$ cat config.mk
export PLATFORM = asap7
export DESIGN_NAME = multicycle_ctrl
export DESIGN_NICKNAME = d
export VERILOG_FILES = /design/src/rtl/multicycle_ctrl.sv
export SDC_FILE = /design/constraint.sdc
export NUM_CORES = 1
export LEC_CHECK = 0
export BUFFER_PORTS_ARGS = -buffer_cell BUFx2_ASAP7_75t_R
export CORE_MARGIN = 0.5
export CORE_UTILIZATION = 44
export CORNER = TC
export DETAILED_ROUTE_END_ITERATION = 8
export PLACE_DENSITY_LB_ADDON = 0.2
export SLEW_MARGIN = 25
export SYNTH_ARGS = -nofsm -noshare
export SYNTH_HDL_FRONTEND = slang
export SYNTH_SLANG_ARGS = --single-unit
$ cat constraint.sdc
# times in ps, capacitances in fF
create_clock -name clock -period 260 [get_ports clock]
set_input_delay 26 -clock clock [delete_from_list [all_inputs] [get_ports clock]]
set_output_delay 26 -clock clock [all_outputs]
set_load 1 [all_outputs]
$ cat src/rtl/multicycle_ctrl.sv
// -----------------------------------------------------------------------------
// multicycle_ctrl
//   Control sequencer for the multicycle i281 CPU. Steps each instruction
//   through FETCH / DECODE / EXEC / MEM / WB and issues the per-cycle strobes
//   that the datapath registers consume. A low run freezes the sequencer in
//   lock-step with the PC register.
//
// Parameters
//   CNT_W        width of the retired-instruction counter
//
// Ports
//   clock        system clock, rising edge
//   reset        synchronous active-low reset (overrides run)
//   run          global enable; 0 freezes state, counter and all strobes
//   opcode       IR[15:12], valid from DECODE onward
//   cond         IR[9:8], branch condition field
//   flag_z/n/c/o zero / negative / carry / overflow flags
//   ir_load      load IR from instruction memory at current PC (FETCH)
//   reg_write    register-file write enable (WB)
//   flags_write  flag register write enable (EXEC)
//   dmem_write   data-memory write enable (MEM)
//   c3           PC load strobe, asserted once per instruction in WB
//   pc_sel       next-PC select: 0 = PC+1, 1 = PC+1+offset
//   state        current state encoding
//   instr_count  retired instructions, wraps modulo 2^CNT_W
// -----------------------------------------------------------------------------
module multicycle_ctrl #(
    parameter int CNT_W = 16
) (
    input  logic             clock,
    input  logic             reset,
    input  logic             run,
    input  logic [3:0]       opcode,
    input  logic [1:0]       cond,
    input  logic             flag_z,
    input  logic             flag_n,
    input  logic             flag_c,
    input  logic             flag_o,
    output logic             ir_load,
    output logic             reg_write,
    output logic             flags_write,
    output logic             dmem_write,
    output logic             c3,
    output logic             pc_sel,
    output logic [2:0]       state,
    output logic [CNT_W-1:0] instr_count
);

    typedef enum logic [2:0] {
        FETCH  = 3'd0,
        DECODE = 3'd1,
        EXEC   = 3'd2,
        MEM    = 3'd3,
        WB     = 3'd4
    } state_t;

    state_t state_q;
    state_t state_d;
    logic   active;

    // Opcodes 0x8..0xB are the load/store class that needs a MEM cycle.
    function automatic logic is_mem_op(input logic [3:0] op);
        return (op[3:2] == 2'b10);
    endfunction

    // NOOP, JUMP and BRANCH skip EXEC and MEM entirely.
    function automatic logic is_short_op(input logic [3:0] op);
        return (op == 4'h0) || (op == 4'hE) || (op == 4'hF);
    endfunction

    function automatic logic is_flag_op(input logic [3:0] op);
        return (op inside {4'h4, 4'h5, 4'h6, 4'h7, 4'hC, 4'hD});
    endfunction

    function automatic logic is_reg_op(input logic [3:0] op);
        return (op inside {4'h1, 4'h2, 4'h3, 4'h4, 4'h5, 4'h6,
                           4'h7, 4'h8, 4'h9, 4'hC});
    endfunction

    function automatic logic branch_taken(input logic [1:0] c,
                                          input logic       z,
                                          input logic       n,
                                          input logic       cy,
                                          input logic       o);
        logic t;
        case (c)
            2'b00:   t = cy;
            2'b01:   t = z;
            2'b10:   t = !z && (n == o);
            default: t = (n == o);
        endcase
        return t;
    endfunction

    assign active = run && reset;
    assign state  = state_q;

    always_ff @(posedge clock) begin
        if (!reset) begin
            state_q     <= FETCH;
            instr_count <= '0;
        end else if (run) begin
            state_q <= state_d;
            if (state_q == WB)
                instr_count <= instr_count + {{(CNT_W-1){1'b0}}, 1'b1};
        end
    end

    // Strobes are gated by active so a frozen or resetting cycle never
    // fires a datapath write; the held state replays them once run returns.
    always_comb begin
        state_d     = FETCH;
        ir_load     = 1'b0;
        reg_write   = 1'b0;
        flags_write = 1'b0;
        dmem_write  = 1'b0;
        c3          = 1'b0;
        pc_sel      = 1'b0;
        case (state_q)
            FETCH: begin
                ir_load = active;
                state_d = DECODE;
            end
            DECODE: begin
                state_d = is_short_op(opcode) ? WB : EXEC;
            end
            EXEC: begin
                flags_write = active && is_flag_op(opcode);
                state_d     = is_mem_op(opcode) ? MEM : WB;
            end
            MEM: begin
                dmem_write = active && (opcode == 4'hA || opcode == 4'hB);
                state_d    = WB;
            end
            WB: begin
                c3        = active;
                reg_write = active && is_reg_op(opcode);
                pc_sel    = active && ((opcode == 4'hE) ||
                            (opcode == 4'hF &&
                             branch_taken(cond, flag_z, flag_n, flag_c, flag_o)));
                state_d   = FETCH;
            end
            default: begin
                // Illegal codes 5..7 recover to FETCH with no strobes.
                state_d = FETCH;
            end
        endcase
    end

endmodule

==> impl_metrics.py <==
metrics = {
    "status": {
        "status": "complete, but fails checks",
        "violations": "setup timing",
    },
    "global_routing": {
        "use_m2_pct": 20.6,
        "gr-total-overflow": 0,
        "busiest_layer": "M2",
        "grtUsageTotal_pct": 9.12,
        "use_m3_pct": 18.3,
        "grt_use_m4_pct": 2.99,
        "grt_pass1_vias": 1500,
        "grt_pass1_wl_um": 620,
        "grt_max_degree": 19,
    },
    "setup_path": {
        "worstPathRequired_ps": 234,
        "path_class": "reg2out",
        "critPathLaunchType": "flop",
        "worstPathMaxFanout": 4,
        "endpoint_kind": "output port",
        "crit_arrival_ps": 252,
    },
    "yosys": {
        "ys_warn_count": 1,
        "synth-seq-cells": 19,
        "yosys.area.top_type": "DFFHQNx1",
        "syn-cell-area_um2": 17.9,
        "ys_seq_area_share_pct": 31.0,
        "synth_ff_type": "DFFHQNx1",
        "synthArstFlopShare_pct": 0,
        "syn-instance-count": 151,
        "synth_top_cell_area_share_pct": 31.0,
        "synth_area_per_cell_um2": 0.118,
        "syn_nets": 164,
        "synth.distinct_cells": 31,
        "synth_commonest_cells": "INVx1, DFFHQNx1, AND3x1, OR4x1, OR3x1",
        "synth_area_leaders": "DFFHQNx1, OR4x1, AND5x1, INVx1, AND3x1",
        "yosysMostFrequentCell": "INVx1",
    },
    "final_layout": {
        "multi_input_area_um2": 10.7,
        "post-route-util_pct": 59.3,
        "fillers": 216,
        "postLayoutCellArea_um2": 23.3,
        "diodes": 0,
        "seq_area_um2": 5.57,
        "nets": 213,
        "area_delta_synth_final_pct": 30.1,
        "drive_gt1_share_pct": 46.2,
    },
    "sta": {
        "finalSetupViolCount": 8,
        "post-route-min-period_ps": 278,
        "hold_viol": 0,
        "fin_ws_ps": -17.9,
        "finalClockSkew_ps": 4.75,
        "clock.fmax_mhz": 3600,
        "max-slew-margin-rel_pct": 83.2,
        "rsz0062_at_grt": "true",
        "timing.final.crit_share_pct": 107,
        "tightest_slew_ps": 53.8,
        "drv_slew": 0,
        "finalSetupTns_ps": -42.0,
    },
    "die": {
        "fp.coreArea_um2": 39.2,
        "die_h_um": 7.38,
        "start_util_pct": 45.6,
        "ioPinCount": 38,
        "die_area_um2": 54.4,
        "die-width_um": 7.38,
        "rows": 23,
    },
    "clock_network": {
        "cts_root_buf": "BUFx2",
        "clock_path_buffers": 2,
        "tritoncts": "built",
        "cts-buffers-inserted": 3,
        "cts.sinks": 19,
        "path_clk_slew_ps": 36,
        "insertion_delay_ps": 47,
        "htreeDepth": 1,
    },
    "routing": {
        "viasPerCell": 6.22,
        "route.m3.wl_um": 175,
        "routed_wl_um": 361,
        "vias": 1523,
        "m4_length_um": 23,
        "drc": 0,
        "wl_m2_um": 146,
        "ant_nets": 0,
        "drt_first_pass_iters": 2,
        "drtIter0Drc": 37,
        "wl_per_cell_um": 1.47,
    },
    "power_and_ir_drop": {
        "clockPowerShare_pct": 31.6,
        "p_switching_mw": 0.0448,
        "power_density_mw_per_mm2": 7640,
        "peakVddDrop_mv": 2.40,
        "swShare_pct": 25.2,
        "p_leak_nw": 22.4,
        "finalPower_mw": 0.178,
        "power_frac_seq_pct": 50.3,
        "intPower_mw": 0.133,
        "combinationalPowerShare_pct": 18.2,
    },
    "place": {
        "dp_hpwl_um": 281,
        "place_area_um2": 21.8,
        "portBuffers": 37,
        "place_congestion": 0.511,
    },
    "hold_path": {
        "hp-class": "in2reg",
    },
    "job": {
        "cap_violations": 0,
    },
}
stage by stage:
step,std cells,setup WS [ps],hold slack (ps)
after floorplan,151,23.4,59.3
after CTS,241,-19.3,5.51
after global routing,245,-25.7,5.43
after detailed placement,233,18.7,62.5
final,245,-17.9,7.30
after global placement,233,23.8,63.3
metal layers:
metal / vias up / part of all wire (%)
M7: - / 0
M6: 0 / 0
M5: 0 / 4.4
M4: 22 / 6.4
M3: 70 / 48
M2: 798 / 40
M1: 633 / -
logic make-up after synthesis:
logic type	count (synthesis)	share of synthesized area (%)
buffers and inverters	32	9.21
DFF	19	31.0
and+or+nand+nor	75	42.1
xor gates and xnor gates	4	3.67
AOI/OAI and AO/OA	21	14.0
path summary, 6_finish.rpt:
check,start,endpoint,slack [ps],cells after the start
max,state[1]$_SDFFE_PN0P_,reg_write,-18,5
min,reset,instr_count[1]$_SDFFE_PN0P_,7,2
max reg2reg,state[1]$_SDFFE_PN0P_,instr_count[12]$_SDFFE_PN0P_,-6,6
min reg2reg,instr_count[6]$_SDFFE_PN0P_,instr_count[6]$_SDFFE_PN0P_,71,2
final cells by class:
| class | instances | area share (%) |
|---|---|---|
| Clock buffer | 4 | 1.82 |
| Inverter | 27 | 5.26 |
| Multi-Input combinational cell | 100 | 46.1 |
| Sequential cell | 19 | 23.9 |
| Tap cell | 46 | 5.76 |
| Timing Repair Buffer | 49 | 17.2 |
timing repair:
action / 4_1_cts / 5_1_grt
pin swaps: 7 / 7
setup endpoints to repair: 3 / 10
setup buffers: 4 / 4
gates resized for setup: 6 / 4
hold endpoints to repair: 0 / 0
hold buffers: 0 / 0
sequential cells by signal (all words and copies together), names as in the netlist:
name / flops
instr_count: 16
state: 3
critical path, cell delays in order (launching register included):
cell      delay, ps
DFFHQNx2         76
BUFx6f           26
AND3x4           27
AND3x1           20
OA211x2          36
BUFx3            19
cells in the final DEF (no fill, tap or decap), types with 4 or more instances in the layout:
| cell type | instances |
|---|---|
| OA211x2 | 4 |
| AND2x2 | 10 |
| INVx1 | 24 |
| AND5x1 | 10 |
| BUFx2 | 35 |
| DFFHQNx1 | 17 |
| AO21x2 | 5 |
| OR4x1 | 11 |
| AND3x1 | 12 |
| NAND2x1 | 5 |
| BUFx3 | 14 |
| OR3x1 | 11 |
| NOR2x1 | 5 |
power groups by stage:
stage / clock, mW / sequential [mW] / combinational, mW
2_1_floorplan: 0 / 0.0933 / 0.0175
3_3_place_gp: 0 / 0.0937 / 0.0251
3_5_place_dp: 0 / 0.0937 / 0.0255
4_1_cts: 0.0573 / 0.0894 / 0.0286
5_1_grt: 0.0597 / 0.0895 / 0.0338
6_report: 0.0562 / 0.0894 / 0.0323
(Power assumes the default switching activity.)
